## config.mk

```make
export PLATFORM = ihp-sg13g2
export DESIGN_NAME = c_buf
export DESIGN_NICKNAME = d
export VERILOG_FILES = /design/src/rtl/c_buf.sv
export SDC_FILE = /design/constraint.sdc
export NUM_CORES = 1
export LEC_CHECK = 0
export BUFFER_PORTS_ARGS = -buffer_cell sg13g2_buf_2
export CAP_MARGIN = 10
export CORE_MARGIN = 22
export CORE_UTILIZATION = 55
export DETAILED_ROUTE_END_ITERATION = 7
export GPL_ROUTABILITY_DRIVEN = 1
export GPL_TIMING_DRIVEN = 0
export PLACE_DENSITY = 0.79
export SLEW_MARGIN = 20
export SYNTH_ARGS = -nofsm -noshare
export SYNTH_HDL_FRONTEND = slang
export SYNTH_SLANG_ARGS = --single-unit
```

## constraint.sdc

```tcl
create_clock -name clk -period 1.2 [get_ports clk]
set_clock_uncertainty 0.1 [all_clocks]
set_input_delay 0.12 -clock clk [delete_from_list [all_inputs] [get_ports clk]]
set_output_delay 0.12 -clock clk [all_outputs]
set_load 0.03 [all_outputs]
```

## src/rtl/c_buf.sv

```systemverilog
// Double-banked result buffer: captures SARRAY_H rows of 32-bit lanes per bank,
// then drains row by row with each lane narrowed to 1/2/4 bytes and packed.
module c_buf #(
  parameter int SARRAY_H  = 4,
  parameter int C_BUF_NUM = 2,
  parameter int ID_W      = 1
) (
  input  logic                  clk,
  input  logic                  rst,
  input  logic                  wr_c_buf_valid_i,
  input  logic [ID_W-1:0]       wr_c_buf_id_i,
  input  logic [SARRAY_H*32-1:0] wr_c_buf_data_i,
  output logic                  wr_c_buf_ready_o,
  input  logic                  rd_c_buf_valid_i,
  input  logic [ID_W-1:0]       rd_c_buf_id_i,
  input  logic [2:0]            rd_c_buf_data_width_i,
  output logic                  rd_c_buf_ret_valid_o,
  output logic [SARRAY_H*32-1:0] rd_c_buf_ret_data_o,
  output logic [C_BUF_NUM-1:0]  c_buf_full_o
);
  localparam int RW = (SARRAY_H > 1) ? $clog2(SARRAY_H) : 1;
  localparam int DW = SARRAY_H * 32;

  typedef enum logic [1:0] {EMPTY, FILLING, FULL, DRAINING} bank_st_t;

  bank_st_t             st     [C_BUF_NUM];
  logic [RW-1:0]        wr_row [C_BUF_NUM];
  logic [RW-1:0]        rd_row [C_BUF_NUM];
  logic [DW-1:0]        mem    [C_BUF_NUM][SARRAY_H];

  logic [C_BUF_NUM-1:0] wr_hit, rd_hit;
  logic                 rd_acc;
  logic [DW-1:0]        rd_row_data, packed_row;
  logic [SARRAY_H*8-1:0]  p8;
  logic [SARRAY_H*16-1:0] p16;

  always_comb begin
    wr_c_buf_ready_o = 1'b0;
    rd_row_data      = '0;
    wr_hit           = '0;
    rd_hit           = '0;
    for (int b = 0; b < C_BUF_NUM; b++) begin
      if (wr_c_buf_id_i == ID_W'(b)) begin
        wr_c_buf_ready_o = (st[b] == EMPTY) || (st[b] == FILLING);
        wr_hit[b]        = wr_c_buf_valid_i && wr_c_buf_ready_o;
      end
      if (rd_c_buf_id_i == ID_W'(b)) begin
        rd_hit[b]   = rd_c_buf_valid_i && ((st[b] == FULL) || (st[b] == DRAINING));
        rd_row_data = mem[b][rd_row[b]];
      end
    end
  end

  assign rd_acc = |rd_hit;

  for (genvar i = 0; i < SARRAY_H; i++) begin : g_lane
    assign p8[i*8+:8]    = rd_row_data[i*32+:8];
    assign p16[i*16+:16] = rd_row_data[i*32+:16];
  end

  // Anything other than a clean byte/2byte one-hot drains as full 4byte lanes.
  always_comb begin
    if (rd_c_buf_data_width_i == 3'b001)      packed_row = DW'(p8);
    else if (rd_c_buf_data_width_i == 3'b010) packed_row = DW'(p16);
    else                                      packed_row = rd_row_data;
  end

  for (genvar b = 0; b < C_BUF_NUM; b++) begin : g_full
    assign c_buf_full_o[b] = (st[b] == FULL) || (st[b] == DRAINING);
  end

  always_ff @(posedge clk) begin
    if (rst) begin
      for (int b = 0; b < C_BUF_NUM; b++) begin
        st[b]     <= EMPTY;
        wr_row[b] <= '0;
        rd_row[b] <= '0;
      end
      rd_c_buf_ret_valid_o <= 1'b0;
      rd_c_buf_ret_data_o  <= '0;
    end else begin
      for (int b = 0; b < C_BUF_NUM; b++) begin
        if (wr_hit[b]) begin
          if (wr_row[b] == RW'(SARRAY_H-1)) begin
            wr_row[b] <= '0;
            st[b]     <= FULL;
          end else begin
            wr_row[b] <= wr_row[b] + 1'b1;
            st[b]     <= FILLING;
          end
        end
        if (rd_hit[b]) begin
          if (rd_row[b] == RW'(SARRAY_H-1)) begin
            rd_row[b] <= '0;
            st[b]     <= EMPTY;
          end else begin
            rd_row[b] <= rd_row[b] + 1'b1;
            st[b]     <= DRAINING;
          end
        end
      end
      rd_c_buf_ret_valid_o <= rd_acc;
      if (rd_acc) rd_c_buf_ret_data_o <= packed_row;
    end
  end

  // Row storage carries no reset; bank state alone decides what is valid.
  always_ff @(posedge clk) begin
    for (int b = 0; b < C_BUF_NUM; b++)
      if (!rst && wr_hit[b]) mem[b][wr_row[b]] <= wr_c_buf_data_i;
  end
endmodule

```

## ihp-sg13g2_excerpts/config.mk

```make
# From ihp-sg13g2/config.mk (excerpt)
# A value set with ?= is a default, which the design's own settings replace.
export DONT_USE_CELLS += \
sg13g2_lgcp_1 \
sg13g2_sighold \
sg13g2_slgcp_1 \
sg13g2_dfrbp_2
export IO_PLACER_V ?= Metal2
export IO_PLACER_H ?= Metal3
export MIN_ROUTING_LAYER    ?= Metal2
export MAX_ROUTING_LAYER    ?= Metal5
```

## ihp-sg13g2_excerpts/tech.lef

```lef
# From ihp-sg13g2/lef/sg13g2_tech.lef (excerpt)
LAYER Metal2
  TYPE ROUTING ;
  DIRECTION VERTICAL ;
  PITCH 0.48 ;
  WIDTH 0.20 ;
END Metal2
LAYER Metal3
  TYPE ROUTING ;
  DIRECTION HORIZONTAL ;
  PITCH 0.42 ;
  WIDTH 0.20 ;
END Metal3
LAYER Metal4
  TYPE ROUTING ;
  DIRECTION VERTICAL ;
  PITCH 0.48 ;
  WIDTH 0.20 ;
END Metal4
LAYER Metal5
  TYPE ROUTING ;
  DIRECTION HORIZONTAL ;
  PITCH 0.42 ;
  WIDTH 0.20 ;
END Metal5
# From ihp-sg13g2/lef/sg13g2_stdcell.lef (excerpt)
SITE CoreSite
  CLASS CORE ;
  SIZE 0.48 BY 3.78 ;
END CoreSite
```

## ihp-sg13g2_excerpts/setRC.tcl

```tcl
# From ihp-sg13g2/setRC.tcl (excerpt)
# Resistance in kohm and capacitance in pF, per um of wire. Final timing uses extracted values instead.
set_layer_rc -layer Metal2 -resistance 2.53519E-03 -capacitance 1.69121E-04
set_layer_rc -layer Metal3 -resistance 1.54329E-03 -capacitance 1.82832E-04
set_layer_rc -layer Metal4 -resistance 6.31424E-04 -capacitance 1.66454E-04
set_layer_rc -layer Metal5 -resistance 6.84051E-04 -capacitance 8.57431E-05
set_wire_rc -signal -resistance 2.07259E-03 -capacitance 1.73072E-04
set_wire_rc -clock -resistance 2.48603E-03 -capacitance 1.44812E-04
```

## ihp-sg13g2_excerpts/cells.lib

```liberty
/* Excerpt of the cell library that the flow read, with its values unchanged. It holds, for a
   selection of cell families, the type with the most instances after synthesis of the first run. It
   also covers part of the worst setup path after synthesis of the first run. Some of that path's
   arcs have their delay table, with only the index points near the path's slews and loads. Other
   cells, attributes and tables are omitted. */
/* ihp-sg13g2/lib/sg13g2_stdcell_typ_1p20V_25C.lib */
library (sg13g2_stdcell_typ_1p20V_25C) {
  delay_model : table_lookup;
  capacitive_load_unit (1,pf);
  leakage_power_unit : "1pW";
  time_unit : "1ns";
  voltage_unit : "1V";
  nom_temperature : 25;
  nom_voltage : 1.2;
  operating_conditions (sg13g2_stdcell_typ_1p20V_25C) {
    process : 1;
    temperature : 25;
    voltage : 1.2;
  }
  lu_table_template (TIMING_DELAY_7x7ds1) {
    variable_1 : input_net_transition;
    variable_2 : total_output_net_capacitance;
  }
  cell (sg13g2_and3_1) {
    area : 12.7008;
    pin (X) {
      direction : "output";
      function : "(A*B*C)";
      timing () {
        related_pin : "C";
        timing_sense : positive_unate;
        timing_type : combinational;
        cell_rise (TIMING_DELAY_7x7ds1) {
          index_1 ("0.0186, 0.0966, 0.174");
          index_2 ("0.001, 0.0234, 0.039");
          values ( \
            "0.102966, 0.178324, 0.22243", \
            "0.132, 0.208011, 0.252019", \
            "0.152779, 0.230248, 0.274508" \
          );
        }
      }
    }
    pin (A) {
      direction : "input";
      capacitance : 0.00253572;
      rise_capacitance : 0.0025286;
      fall_capacitance : 0.00254283;
    }
    pin (B) {
      direction : "input";
      capacitance : 0.00251441;
      rise_capacitance : 0.00255653;
      fall_capacitance : 0.00247229;
    }
    pin (C) {
      direction : "input";
      capacitance : 0.00252248;
      rise_capacitance : 0.00257661;
      fall_capacitance : 0.00246835;
    }
  }
  cell (sg13g2_buf_1) {
    area : 7.2576;
    cell_leakage_power : 110.317;
    pin (X) {
      direction : "output";
      function : "A";
    }
    pin (A) {
      direction : "input";
      capacitance : 0.00226339;
      rise_capacitance : 0.00229273;
      fall_capacitance : 0.00223405;
    }
  }
  cell (sg13g2_buf_4) {
    area : 14.5152;
    pin (X) {
      direction : "output";
      function : "A";
      timing () {
        related_pin : "A";
        timing_sense : positive_unate;
        timing_type : combinational;
        cell_fall (TIMING_DELAY_7x7ds1) {
          index_1 ("0.0186, 0.0966, 0.174");
          index_2 ("0.001, 0.0936");
          values ( \
            "0.0624446, 0.126646", \
            "0.0998451, 0.165055", \
            "0.124525, 0.191821" \
          );
        }
      }
    }
    pin (A) {
      direction : "input";
      capacitance : 0.00370215;
      rise_capacitance : 0.0038592;
      fall_capacitance : 0.00354511;
    }
  }
  cell (sg13g2_dfrbpq_1) {
    area : 48.9888;
    cell_leakage_power : 510.516;
    pin (Q) {
      direction : "output";
      function : "IQ";
    }
    pin (CLK) {
      direction : "input";
      capacitance : 0.00276968;
      rise_capacitance : 0.00296935;
      fall_capacitance : 0.00253673;
    }
    pin (D) {
      direction : "input";
      capacitance : 0.00141962;
      rise_capacitance : 0.00140953;
      fall_capacitance : 0.00142972;
    }
    pin (RESET_B) {
      direction : "input";
      capacitance : 0.00508666;
      rise_capacitance : 0.00509659;
      fall_capacitance : 0.00507838;
    }
    ff (IQ,IQN) {
      clear : "RESET_B'";
      clocked_on : "CLK";
      next_state : "D";
    }
  }
  cell (sg13g2_mux2_1) {
    area : 18.144;
    cell_leakage_power : 246.339;
    pin (X) {
      direction : "output";
      function : "(!S*A0)+(S*A1)";
    }
    pin (A0) {
      direction : "input";
      capacitance : 0.00278055;
      rise_capacitance : 0.00282301;
      fall_capacitance : 0.00273808;
    }
    pin (A1) {
      direction : "input";
      capacitance : 0.00288461;
      rise_capacitance : 0.0029269;
      fall_capacitance : 0.00284232;
    }
    pin (S) {
      direction : "input";
      capacitance : 0.00505031;
      rise_capacitance : 0.00509659;
      fall_capacitance : 0.00500403;
    }
  }
  cell (sg13g2_nand3b_1) {
    area : 12.7008;
    pin (Y) {
      direction : "output";
      function : "!(!A_N*B*C)";
      timing () {
        related_pin : "A_N";
        timing_sense : positive_unate;
        timing_type : combinational;
        cell_fall (TIMING_DELAY_7x7ds1) {
          index_1 ("0.0186, 0.0966");
          index_2 ("0.001, 0.0234, 0.039");
          values ( \
            "0.0761481, 0.214057, 0.307378", \
            "0.107709, 0.245637, 0.339225" \
          );
        }
      }
    }
    pin (A_N) {
      direction : "input";
      capacitance : 0.00222256;
      rise_capacitance : 0.00225252;
      fall_capacitance : 0.00219259;
    }
    pin (B) {
      direction : "input";
      capacitance : 0.00297309;
      rise_capacitance : 0.00307879;
      fall_capacitance : 0.00286738;
    }
    pin (C) {
      direction : "input";
      capacitance : 0.00298984;
      rise_capacitance : 0.00311115;
      fall_capacitance : 0.00286853;
    }
  }
  cell (sg13g2_nor2_2) {
    area : 10.8864;
    pin (Y) {
      direction : "output";
      function : "!(A+B)";
      timing () {
        related_pin : "B";
        timing_sense : negative_unate;
        timing_type : combinational;
        cell_rise (TIMING_DELAY_7x7ds1) {
          index_1 ("0.0186, 0.0966");
          index_2 ("0.001, 0.0234, 0.039");
          values ( \
            "0.0310609, 0.0993172, 0.144975", \
            "0.0515849, 0.133242, 0.179925" \
          );
        }
      }
    }
    pin (A) {
      direction : "input";
      capacitance : 0.00580332;
      rise_capacitance : 0.0057576;
      fall_capacitance : 0.00584904;
    }
    pin (B) {
      direction : "input";
      capacitance : 0.00560432;
      rise_capacitance : 0.00575112;
      fall_capacitance : 0.00545751;
    }
  }
}
```

# Word level (Yosys, flattened, before mapping)
# Memories as Yosys holds them, arrays and structs flattened.
# Index checks and enable logic that the tools add are counted.
[totals] wordCells=140 output_inout_bits=132 reg_bits=129 inputBits=137 ramBits=1036 memories=4
[mem_list] name="mem" depth=2 word_bits=512 read_ports=2 rd_clocked_by_memory_dff=0 wr=1 line="29" source="logic [DW-1:0] mem [C_BUF_NUM][SARRAY_H];"
[mem_list] name="rd_row" depth=2 word_bits=2 read_ports=2 rd_clocked_by_memory_dff=0 wr=2 line="28" source="logic [RW-1:0] rd_row [C_BUF_NUM];"
[mem_list] name="st" depth=2 word_bits=2 read_ports=2 rd_clocked_by_memory_dff=0 wr=2 line="26" source="bank_st_t st [C_BUF_NUM];"
[mem_list] name="wr_row" depth=2 word_bits=2 read_ports=2 rd_clocked_by_memory_dff=0 wr=2 line="27" source="logic [RW-1:0] wr_row [C_BUF_NUM];"
[op_classes] reduce_logical=17 n_eq_ne=12 n_lt_le_gt_ge=6 bitwise=20 addsub=4 mux=75
[ops] op="512-bit 2-to-1 mux" count=4
[ops] op="128-bit 2-to-1 mux" count=9
[ops] op="128-bit binary-select mux with 2-bit select" count=2
[ops] op="128-bit demux with 2-bit select" count=2
[ops] op="512-bit OR reduction" count=1
[ops] op="1-bit 2-to-1 mux" count=42
[ops] op="2-bit 2-to-1 mux" count=16
[ops] op="2-bit == test (second input constant)" count=8
[ops] op="1-bit OR" count=16
[ops] op="3-bit greater-or-equal comparator (second input constant)" count=4
[ops] op="2-bit inverter with 3-bit output" count=4
[ops] op="2-bit by 1-bit adder with 2-bit output (second input constant)" count=4
[ops] op="1-bit logical AND" count=8
[ops] op="3-bit by 1-bit less-than comparator with 1-bit output (second input constant)" count=2
[ops] op="2-bit by 1-bit == test with 1-bit output (second input constant)" count=2
[ops] op="2-bit logical NOT" count=2
[ops] op="1-bit logical OR" count=4
[ops] op="3-bit by 1-bit == test with 1-bit output (second input constant)" count=1
[ops] op="3-bit by 2-bit == test with 1-bit output (second input constant)" count=1
[ops] op="2-bit OR reduction" count=1
[ops] op="1-bit logical NOT" count=1

# Logic depth before layout (Yosys ltp)
# Gate-level depths: netlist of the first run.
[logic_depth] word_depth=11 ltp_mapped=10 mapped_depth_nobuf=5

# Worst setup path before layout of the first run
# OpenSTA, ideal clock, no wires.
[synth_timing] path_type="register -> register" startpoint="memory st[1][1] (netlist bit)" endpoint="memory mem[0][560] (netlist bit)" n_path_buf=5 period_less_slack_ps=1354 required_ps=978 setup_ps=122 stages_incl_launch_ff=10 arrival_ps=1132 setup_slack_ps=-154 path_cell_list="dfrbpq_1 -> buf_4 -> nand3b_1 -> buf_4 -> nor2_2 -> and3_1 -> buf_8 -> buf_8 -> buf_8 -> mux2_1"
[synth_rtl] element="from (decl)" line="26"
[synth_rtl] element="to (decl)" line="29"

# The excerpt's cells in the synthesized netlist of the first run
[synth_cell_usage] cell_type="dfrbpq_1" count=1163 area_um2=56974.0
[synth_cell_usage] cell_type="mux2_1" count=1101 area_um2=19976.5
[synth_cell_usage] cell_type="buf_1" count=150 area_um2=1088.6
[synth_cell_usage] cell_type="buf_4" count=68 area_um2=987.0
[synth_cell_usage] cell_type="and3_1" count=13 area_um2=165.1
[synth_cell_usage] cell_type="nand3b_1" count=11 area_um2=139.7
[synth_cell_usage] cell_type="nor2_2" count=3 area_um2=32.7
[synth_cell_usage] cell_type="other types (25)" count=1029 area_um2=18666.0
[synth_cell_usage] cell_type="total" count=3538 area_um2=98029.7

# Slew, load and delay along the worst setup path after synthesis of the first run
# OpenSTA, ideal clock, no wires.
[synth_path_start] path_type="register -> register" launch_clock_arrival_ns=0.0000
[synth_path_arcs] cell_type="dfrbpq_1" arc="CLK to Q" edge_in_out="rise to fall" in_slew_ns=0.0000 fanout=2 load_cap_pF=0.0336 cell_delay_ns=0.2226 out_arrival_ns=0.2226
[synth_path_arcs] cell_type="buf_4" arc="A to X" edge_in_out="fall to fall" in_slew_ns=0.1088 fanout=6 load_cap_pF=0.0166 cell_delay_ns=0.1148 out_arrival_ns=0.3374
[synth_path_arcs] cell_type="nand3b_1" arc="A_N to Y" edge_in_out="fall to fall" in_slew_ns=0.0308 fanout=1 load_cap_pF=0.0036 cell_delay_ns=0.0968 out_arrival_ns=0.4342
[synth_path_arcs] cell_type="buf_4" arc="A to X" edge_in_out="fall to fall" in_slew_ns=0.0574 fanout=5 load_cap_pF=0.0241 cell_delay_ns=0.0972 out_arrival_ns=0.5314
[synth_path_arcs] cell_type="nor2_2" arc="B to Y" edge_in_out="fall to rise" in_slew_ns=0.0343 fanout=2 load_cap_pF=0.0052 cell_delay_ns=0.0484 out_arrival_ns=0.5797
[synth_path_arcs] cell_type="and3_1" arc="C to X" edge_in_out="rise to rise" in_slew_ns=0.0421 fanout=1 load_cap_pF=0.0087 cell_delay_ns=0.1377 out_arrival_ns=0.7174
[synth_path_arcs] cell_type="buf_8" arc="A to X" edge_in_out="rise to rise" in_slew_ns=0.0546 fanout=6 load_cap_pF=0.0426 cell_delay_ns=0.0897 out_arrival_ns=0.8071
[synth_path_arcs] cell_type="buf_8" arc="A to X" edge_in_out="rise to rise" in_slew_ns=0.0359 fanout=7 load_cap_pF=0.0610 cell_delay_ns=0.0878 out_arrival_ns=0.8949
[synth_path_arcs] cell_type="buf_8" arc="A to X" edge_in_out="rise to rise" in_slew_ns=0.0440 fanout=10 load_cap_pF=0.0510 cell_delay_ns=0.0878 out_arrival_ns=0.9828
[synth_path_arcs] cell_type="mux2_1" arc="S to X" edge_in_out="rise to fall" in_slew_ns=0.0395 fanout=1 load_cap_pF=0.0014 cell_delay_ns=0.1488 out_arrival_ns=1.1316
[synth_path_end] arrival_ns=1.1316 required_ns=0.9779 setup_slack_ns=-0.1537

==> results of run 1 <==
==> tightest hold or removal path, cell delays in order <==
cell      delay [ns]
buf_2           0.07
nand2_2         0.07
buf_8           0.10
buf_8           0.08
a21oi_1         0.05
a221oi_1        0.07
==> repair_timing <==
| action | in CTS | in global routing |
|---|---|---|
| endpoints found under the hold margin | 1053 | 2 |
| pin swaps | 159 | 60 |
| setup buffers | 220 | 97 |
| gates resized for setup | 835 | 247 |
| endpoints found under the setup margin | 1139 | 1162 |
==> Yosys cell counts <==
master       n
nor3_1      34
o21ai_1     82
mux2_1    1101
nand3b_1    11
nor4_2       3
buf_2       50
nor2b_1      3
a221oi_1    70
xor2_1       6
nand3_1     11
buf_8      113
nand2_1     62
dfrbpq_1  1163
tiehi        1
nand2b_1    23
buf_1      150
and2_1      52
xnor2_1      3
nor2_1     106
nor2b_2      2
buf_4       68
nand2b_2     1
inv_1       24
a22oi_1     62
nand2_2      3
nor2_2       3
inv_2        1
buf_16      27
and3_1      13
a21oi_1     62
nor4_1       4
mux4_1     224
==> how the worst max path moves through the flow <==
stage,slack [ns],from,to
after floorplan,-0.10,st[1][1],mem[0][677]
after global placement,-0.69,rd_row[0][1],rd_c_buf_ret_data_o[22]
after detailed placement,-2.30,rd_row[0][0],rd_c_buf_ret_data_o[56]
after CTS,-0.40,rd_row[0][0],rd_c_buf_ret_data_o[47]
after global routing,-0.60,rd_row[0][0],rd_c_buf_ret_data_o[21]
final,-0.51,rd_row[1][1],rd_c_buf_ret_data_o[11]
==> layout by cell type (no fill, tap or decap), types with 2 or more instances in the layout <==
cell	count
nor2_2	23
nand2b_1	23
a21oi_2	39
tiehi	1163
nand2_2	25
nor2b_1	3
buf_16	500
o21ai_1	82
nand3b_1	11
nor2_1	86
buf_1	291
nand3_1	11
a221oi_1	70
buf_4	54
nor3_1	29
mux2_1	1088
inv_1	24
xor2_1	6
dlygate4sd3_1	138
nor3_2	5
nor4_2	7
dfrbpq_2	5
buf_8	193
dfrbpq_1	1158
buf_2	237
a22oi_1	62
and3_1	12
mux4_1	224
nand2_1	40
nor2b_2	2
mux2_2	13
a21oi_1	23
and2_1	51
xnor2_1	3
==> sequential cells by signal (all words and copies together), names as in the netlist <==
name / count
rd_c_buf_ret_data_o: 128
rd_row: 4
wr_row: 4
mem: 1024
st: 2
rd_c_buf_ret_valid_o: 1
==> through the flow <==
stage           util  power (mW)
5_1_grt        0.763         114
2_1_floorplan      -        69.1
4_1_cts        0.746         110
6_report       0.763         112
3_5_place_dp   0.626        71.6
3_3_place_gp   0.616        71.0
==> per-layer routing <==
metal | vias to the layer above | global-route usage
Metal1 | 17301 | -
Metal2 | 18741 | 0.344
Metal3 | 1858 | 0.218
Metal4 | 49 | 0.0170
Metal5 | - | 0.000966
==> cells by family after synthesis <==
kind of cell | after synthesis
flops | 1163
buf+inv | 433
compound gates | 276
other cells | 1
xor+xnor | 9
simple gates | 331
mux | 1325
==> where the power goes <==
part / internal [mW] / total [mW] / switching [mW]
Combinational: 6.25 / 10.7 / 4.40
Clock: 25.5 / 38.2 / 12.7
Sequential: 60.6 / 63.1 / 2.52
Total: 92.3 / 112 / 19.6
==> cell type report <==
class	instances	area (sq um)
plain buffers	385	8230
inverters	25	138
diodes	1	5.44
flip-flops and latches	1163	57000
fillers	5634	42000
multi-input cells	1941	35000
clock buffers	210	9530
repair buffers	818	16800
tie cells	1163	8440
==> results.yml, run 1 <==
run_status:
  failed_checks: "max-fanout violations, negative setup slack"
  status: "complete, but fails checks"
clocking:
  cts.sinks: 1163
  clk_latency_ns: 0.42
  cts_buffers: 195
  cts_tree: "built"
  cts_hold_buf: 138
  htree_levels: 5
  clk_path_buf_depth: 4
  clock-root-buffer: "buf_16"
  path_clk_slew_ns: 0.03
yosys:
  ys_top_cells_by_area: "dfrbpq_1, mux2_1, mux4_1"
  synth_seq_cells: 1163
  synthMuxAreaShare: 0.291
  synth_top_area_frac: 0.581
  synth_comb_area_leader: "multiplexers"
  yosys_warnings: 1
  synth_compound_area_frac: 0.0306
  synth_cells: 3538
  ys_types: 32
  synthXorXnorAreaFrac: 0.00133
  avgSynthCellArea_sq_um: 27.7
  yosysSeqAreaShare: 0.581
  synth-simple-area-share: 0.0291
  synth_largest_area_cell: "dfrbpq_1"
  syn_area_sq_um: 98000
setup_path:
  critPathCaptureType: "register"
  reg2reg_slack_ns: -0.51
  slowest_stage: "a221oi_1"
  required_ns: 1.37
  crit_cells: 11
  critPathTopFamily: "buffers and inverters"
  r2r_start: "rd_row[1][1]"
  setup.worst_path.class: "reg -> reg"
  reg2reg_to: "rd_c_buf_ret_data_o[11]"
  cpMostUsedCell: "o21ai_1"
  path_max_fanout: 5
  critPathLaunchType: "register"
  ff2ff_path_depth: 11
  worst-path-buf-inv: 6
  worstPathArrival_ns: 1.88
  cpPeakStageDelay_ns: 0.22
  path_cells: "buf_8, buf_16, buf_16, buf_4, nand2b_1, o21ai_1, a221oi_1, buf_4, buf_2, o21ai_1, o21ai_1"
placement:
  port_buffers: 133
  postPlaceCellArea_sq_um: 111000
  place_inst: 5068
  gp_congestion: 0.510
  post-place-ws_ns: -2.30
  post-dp-hpwl_um: 169000
floorplan:
  pin_count: 269
  row_count: 111
  coreArea_sq_um: 177000
  die_area_sq_um: 217000
  die_h_um: 466
  nWellTaps: 0
  die-width_um: 466
  initial_core_util: 0.554
finish:
  nets: 5829
  finalInstanceArea_sq_um: 135000
  final_cells: 5706
  drive_gt1_frac: 0.194
  syn_to_final_growth_pct: 37.8
grt:
  grt_max_degree: 17
  antenna_found_initial: 3
  overflow: 0
  grt_first_pass_wirelength_um: 341000
  grt_usage: 0.142
  grt_pass1_vias: 38067
sta:
  post-route-min-period_ns: 1.71
  finalSetupViolCount: 1165
  holdWs_ns: 0.0848
  rsz0062_at_grt: "true"
  fin_crit_sh: 1.42
  hold_violations: 0
  tns_ns: -382.99
  max_freq_mhz: 585
  fanout_violations: 1
  relSlewSlack: 0.834
  fin_ws_ns: -0.509
  slew_viol_final: 0
  worstMarginPinSlew_ns: 0.417
routing:
  drc_errors: 0
  drtIter0Drc: 3174
  vias: 37949
  wirelength_metal2_um: 133000
  top_layer: "Metal5"
  first_pass_iters: 5
  vias_per_cell: 6.65
  avgRoutedWirePerCell_um: 45.9
  metal3_length_um: 107000
  routed_wl_um: 262000
  ant_nets: 0
  metal4_length_um: 20800
min_path:
  hold_depth: 6
  hold_start: "rd_c_buf_valid_i"
  holdCritPathClass: "in -> reg"
  whs_endpoint: "rd_c_buf_ret_data_o[16]"
flow_run:
  max-cap-violations: 0
pwr:
  p_leak_nw: 4230
  p_per_area_nw_per_um2: 829
  vdd_drop_max_mv: 32.5
Note: power is estimated with default switching activity, not from simulation.
==> run 2: changes to the inputs <==
Settings changed: CORE_UTILIZATION 55 to 60, GPL_TIMING_DRIVEN 0 to default, PLACE_DENSITY 0.79 to 0.82.
Clock period 1.2 ns to 1.6 ns, I/O delays scaled along.
==> run 2 against run 1 <==
  * The flow still finishes with violations (max-fanout violations, negative setup slack)
  * Wire length decreased by 25%
  * Final cell count decreased by 5.2%
  * Utilization decreased by 1.7 points
  * Combinational power decreased by 36%
  * Fmax increased by 4.7%
  * First-iteration DRC count decreased by 41%
  * Count of clock-buffer cells in the layout unchanged
  * Critical path type unchanged
  * Critical endpoint is now rd_c_buf_ret_data_o[16]
  * Largest power group unchanged
==> results.yml, run 2 (synthesis results as in run 1) <==
run_status:
  status: "complete, but fails checks"
  failed_checks: "max-fanout violations, negative setup slack"
routing:
  avgRoutedWirePerCell_um: 36.1
  vias: 32813
  first_pass_iters: 5
  drtIter0Drc: 1879
  routed_wl_um: 195000
  vias_per_cell: 6.07
  ant_nets: 0
  drc_errors: 0
grt:
  grt_usage: 0.123
  grt_pass1_vias: 35100
  overflow: 0
  grt_max_degree: 17
  antenna_found_initial: 1
  grt_first_pass_wirelength_um: 287000
clocking:
  clk_latency_ns: 0.41
  cts.sinks: 1163
  clock-root-buffer: "buf_16"
  clk_path_buf_depth: 4
  path_clk_slew_ns: 0.02
  htree_levels: 5
  cts_buffers: 195
  cts_tree: "built"
pwr:
  vdd_drop_max_mv: 10.9
  p_per_area_nw_per_um2: 681
  power.total_mw: 82.2
  p_leak_nw: 3660
sta:
  slew_viol_final: 0
  rsz0062_at_grt: "true"
  finalSetupViolCount: 1
  max_freq_mhz: 612
  tns_ns: -0.0328
  post-route-min-period_ns: 1.63
  fin_crit_sh: 1.02
  hold_violations: 0
  fin_ws_ns: -0.0328
  holdWs_ns: 0.152
  worstMarginPinSlew_ns: 0.380
  relSlewSlack: 0.848
  fanout_violations: 1
finish:
  nets: 5531
  final_cell_mix: "tiehi, dfrbpq_1, mux2_1, buf_2, mux4_1"
  fillCellCount: 5759
  finalInstanceArea_sq_um: 121000
  syn_to_final_growth_pct: 23.1
  largest_reg_flops: 1024
  drive_gt1_frac: 0.152
  final_cells: 5407
  fin_util: 0.746
  num_antenna_cells: 0
  final_common_cell: "tiehi"
setup_path:
  required_ns: 1.76
  cpMostUsedCell: "a221oi_1"
  critPathTopFamily: "compound AO/OA/AOI/OAI gates"
  worst-path-buf-inv: 2
  critPathCaptureType: "register"
  slowest_stage: "a221oi_1"
  setup.worst_path.class: "reg -> reg"
  cpPeakStageDelay_ns: 0.38
  critPathLaunchType: "register"
  path_cells: "buf_8, buf_8, mux4_1, nor2_1, a221oi_1, a221oi_1, a221oi_1"
  path_max_fanout: 6
  worstPathArrival_ns: 1.80
flow_run:
  max-cap-violations: 0
placement:
  post-dp-hpwl_um: 144000
  place_inst: 5054
  gp_congestion: 0.555
  postPlaceCellArea_sq_um: 108000
  post-place-ws_ns: -0.415
  port_buffers: 268
min_path:
  holdCritPathClass: "in -> reg"
floorplan:
  coreArea_sq_um: 162000
  die-width_um: 448
  die_area_sq_um: 201000
  initial_core_util: 0.606
  pin_count: 269
  nWellTaps: 0
  die_h_um: 448
  row_count: 106
run 2: cell types whose count changed in the layout (fill, tap and decap cells not counted), moves of 14 or more:
cell,before,now
a21oi_2,39,0
nor2_1,86,100
nand2_1,40,55
nor2_2,23,9
nand2_2,25,10
buf_4,54,92
buf_16,500,216
a21oi_1,23,62
buf_2,237,383
buf_8,193,99
buf_1,291,191
run 2: layout make-up:
cell class	instances	area, sq um	share of cell area
Multi-Input combinational cell	1941	34600	0.287
Inverter	25	138	0.00114
Sequential cell	1163	57000	0.472
Clock buffer	210	9530	0.0790
Timing Repair Buffer	905	11000	0.0911
Tie cell	1163	8440	0.0700
run 2: tightest hold or removal path: stages:
cell and delay (ns):
buf_2 0.08, and2_1 0.14, a221oi_1 0.19, nor3_1 0.06
run 2: path summary, 6_finish.rpt:
path / cells past startpoint / slack, ns / endpoint / startpoint
setup reg to reg: 7 / -0.03 / rd_c_buf_ret_data_o[16] / rd_row[1][0]
hold / removal: 4 / 0.15 / rd_c_buf_ret_data_o[32] / rd_c_buf_data_width_i[1]
hold reg to reg: 2 / 0.19 / rd_c_buf_ret_data_o[80] / rd_c_buf_ret_data_o[80]
setup / recovery: 7 / -0.03 / rd_c_buf_ret_data_o[16] / rd_row[1][0]
run 2: power by group:
part | internal (mW) | total (mW) | switching, mW
combinational | 4.22 | 6.86 | 2.64
clock | 19.1 | 28.2 | 9.15
sequential | 45.4 | 47.1 | 1.65
run 2: routing by layer:
metal	routed length (um)	global-route usage	vias up	share of wire
Metal4	7010	0.00682	21	0.036
Metal3	85600	0.197	794	0.44
Metal2	103000	0.299	15356	0.53
Metal5	120	0	-	0.00061
Metal1	-	-	16642	-
run 2: timing repair:
item	CTS	global route
hold buffers	134	0
hold endpoints to repair	1042	0
setup buffers	2	7
setup endpoints to repair	60	207
gates resized for setup	16	59
pin swaps	3	14
==> run 3: changes to the inputs <==
Settings changed: CELL_PAD_IN_SITES_DETAIL_PLACEMENT from default to 1, CELL_PAD_IN_SITES_GLOBAL_PLACEMENT from default to 2, CORE_UTILIZATION 60 to 47.
==> run 3 against run 2 <==
  * The run ends with max-fanout violations unresolved
  * Total power is 0.18% higher
  * Die area is 25% higher
  * Worst hold slack better by 0.035 ns
  * Register-to-register slack better by 0.05 ns
  * First-iteration DRC count is 37% lower
  * Critical path depth is 2 higher
  * Fmax is 2.8% higher
  * Global-route usage is 1.9 points lower
  * Design area is 0.84% higher
  * Utilization is 16 points lower
  * Wire length is 5.4% higher
  * Critical path type is now in -> reg
  * Critical endpoint is now mem[0][129]
  * Highest routed layer unchanged
==> results.yml, run 3 (synthesis results as in run 1) <==
sta:
  fanout_violations: 1
  max_freq_mhz: 630
  fin_crit_sh: 0.993
  slew_viol_final: 0
  worstMarginPinSlew_ns: 0.389
  post-route-min-period_ns: 1.59
  hold_violations: 0
  finalSetupViolCount: 0
  relSlewSlack: 0.845
finish:
  syn_to_final_growth_pct: 24.1
  final_common_cell: "tiehi"
  fillCellCount: 11389
  fin_util: 0.588
  largest_reg_flops: 1024
  final_cells: 5445
  finalInstanceArea_sq_um: 122000
  num_antenna_cells: 0
  drive_gt1_frac: 0.154
  nets: 5569
  final_cell_mix: "tiehi, dfrbpq_1, mux2_1, buf_2, buf_16"
setup_path:
  critPathTopFamily: "buffers and inverters"
  worstPathArrival_ns: 1.79
  ff2ff_path_depth: 9
  cpPeakStageDelay_ns: 0.39
  r2r_start: "rd_row[0][0]"
  path_cells: "dlygate4sd3_1, buf_2, inv_1, nor4_2, nor2b_2, nand2_2, buf_8, buf_1, mux2_1"
  critPathCaptureType: "register"
  critPathLaunchType: "input port"
  setup.worst_path.class: "in -> reg"
  required_ns: 1.80
  crit_cells: 9
  startpoint: "wr_c_buf_valid_i"
  path_max_fanout: 8
  slowest_stage: "dlygate4sd3_1"
  worst-path-buf-inv: 5
clocking:
  cts.sinks: 1163
  clk_path_buf_depth: 4
  clock-root-buffer: "buf_16"
  clk_latency_ns: 0.42
  path_clk_slew_ns: 0.02
  cts_tree: "built"
  cts_buffers: 195
  htree_levels: 5
routing:
  routed_wl_um: 206000
  vias: 31915
  first_pass_iters: 4
  metal3_length_um: 93600
  top_layer: "Metal5"
  wirelength_metal2_um: 111000
  drc_errors: 0
  ant_nets: 0
  vias_per_cell: 5.86
  drtIter0Drc: 1175
  metal4_length_um: 1480
  avgRoutedWirePerCell_um: 37.8
floorplan:
  die-width_um: 501
  pin_count: 269
  die_area_sq_um: 251000
  row_count: 120
  initial_core_util: 0.473
  die_h_um: 501
  coreArea_sq_um: 207000
  nWellTaps: 0
pwr:
  p_leak_nw: 5880
  power.total_mw: 82.3
  p_per_area_nw_per_um2: 677
  vdd_drop_max_mv: 15.2
placement:
  gp_congestion: 0.516
  place_inst: 5094
  postPlaceCellArea_sq_um: 110000
  post-dp-hpwl_um: 155000
  port_buffers: 268
min_path:
  holdCritPathClass: "in -> reg"
  hold_depth: 5
  hold_start: "rd_c_buf_data_width_i[1]"
flow_run:
  max-cap-violations: 0
grt:
  antenna_found_initial: 2
  grt_max_degree: 17
  overflow: 0
  grt_pass1_vias: 36432
  grt_usage: 0.104
  grt_first_pass_wirelength_um: 300000
run_status:
  status: "complete, but fails checks"
  failed_checks: "max-fanout violations"
==> run 3: metal layers <==
metal	up-vias	global-route usage
Metal2	15010	0.249
Metal4	6	0.000710
Metal1	16722	-
Metal5	-	0
Metal3	177	0.174
==> run 3: stage by stage <==
step	TNS [ns]	hold slack, ns	setup slack, ns
global route	-0.141	0.115	-0.0604
global placement	-3.79	0.178	-0.124
finish	0	0.187	0.0115
detailed placement	-5.30	0.182	-0.144
CTS	0	0.0816	0.0120
floorplan	0	0.197	0.246
==> run 3: area by class of cell <==
cell class / instances / area (sq um) / share of cell area
clock buffers: 210 / 9530 / 0.0783
multi-input cells: 1941 / 34500 / 0.284
inverters: 25 / 138 / 0.00113
repair buffers: 943 / 12100 / 0.0992
flip-flops and latches: 1163 / 57000 / 0.468
tie cells: 1163 / 8440 / 0.0694
==> run 3: worst paths after layout <==
check | end | slack [ns]
setup / recovery | mem[0][129] | 0.01
hold / removal | rd_c_buf_ret_data_o[20] | 0.19
setup reg to reg | rd_c_buf_ret_data_o[35] | 0.02
hold reg to reg | rd_c_buf_ret_data_o[112] | 0.19
==> run 3: what timing repair did <==
item,in CTS,in global routing
hold buffers,133,0
setup buffers,0,8
hold endpoints to repair,1036,0
setup endpoints to repair,19,76
resized for setup,5,27
pin swaps,1,12
==> run 3: power by group <==
group	total [mW]	internal, mW	switching, mW
registers	47.0	45.4	1.57
logic	6.97	4.29	2.68
clock network	28.4	19.1	9.27
total	82.3	68.8	13.5
==> run 3: worst min-delay path, delay by kind of cell <==
kind,cells,cell delay [ns]
buffers and inverters,1,0.10
AND/OR/NAND/NOR,1,0.16
AO/OA/AOI/OAI,3,0.25
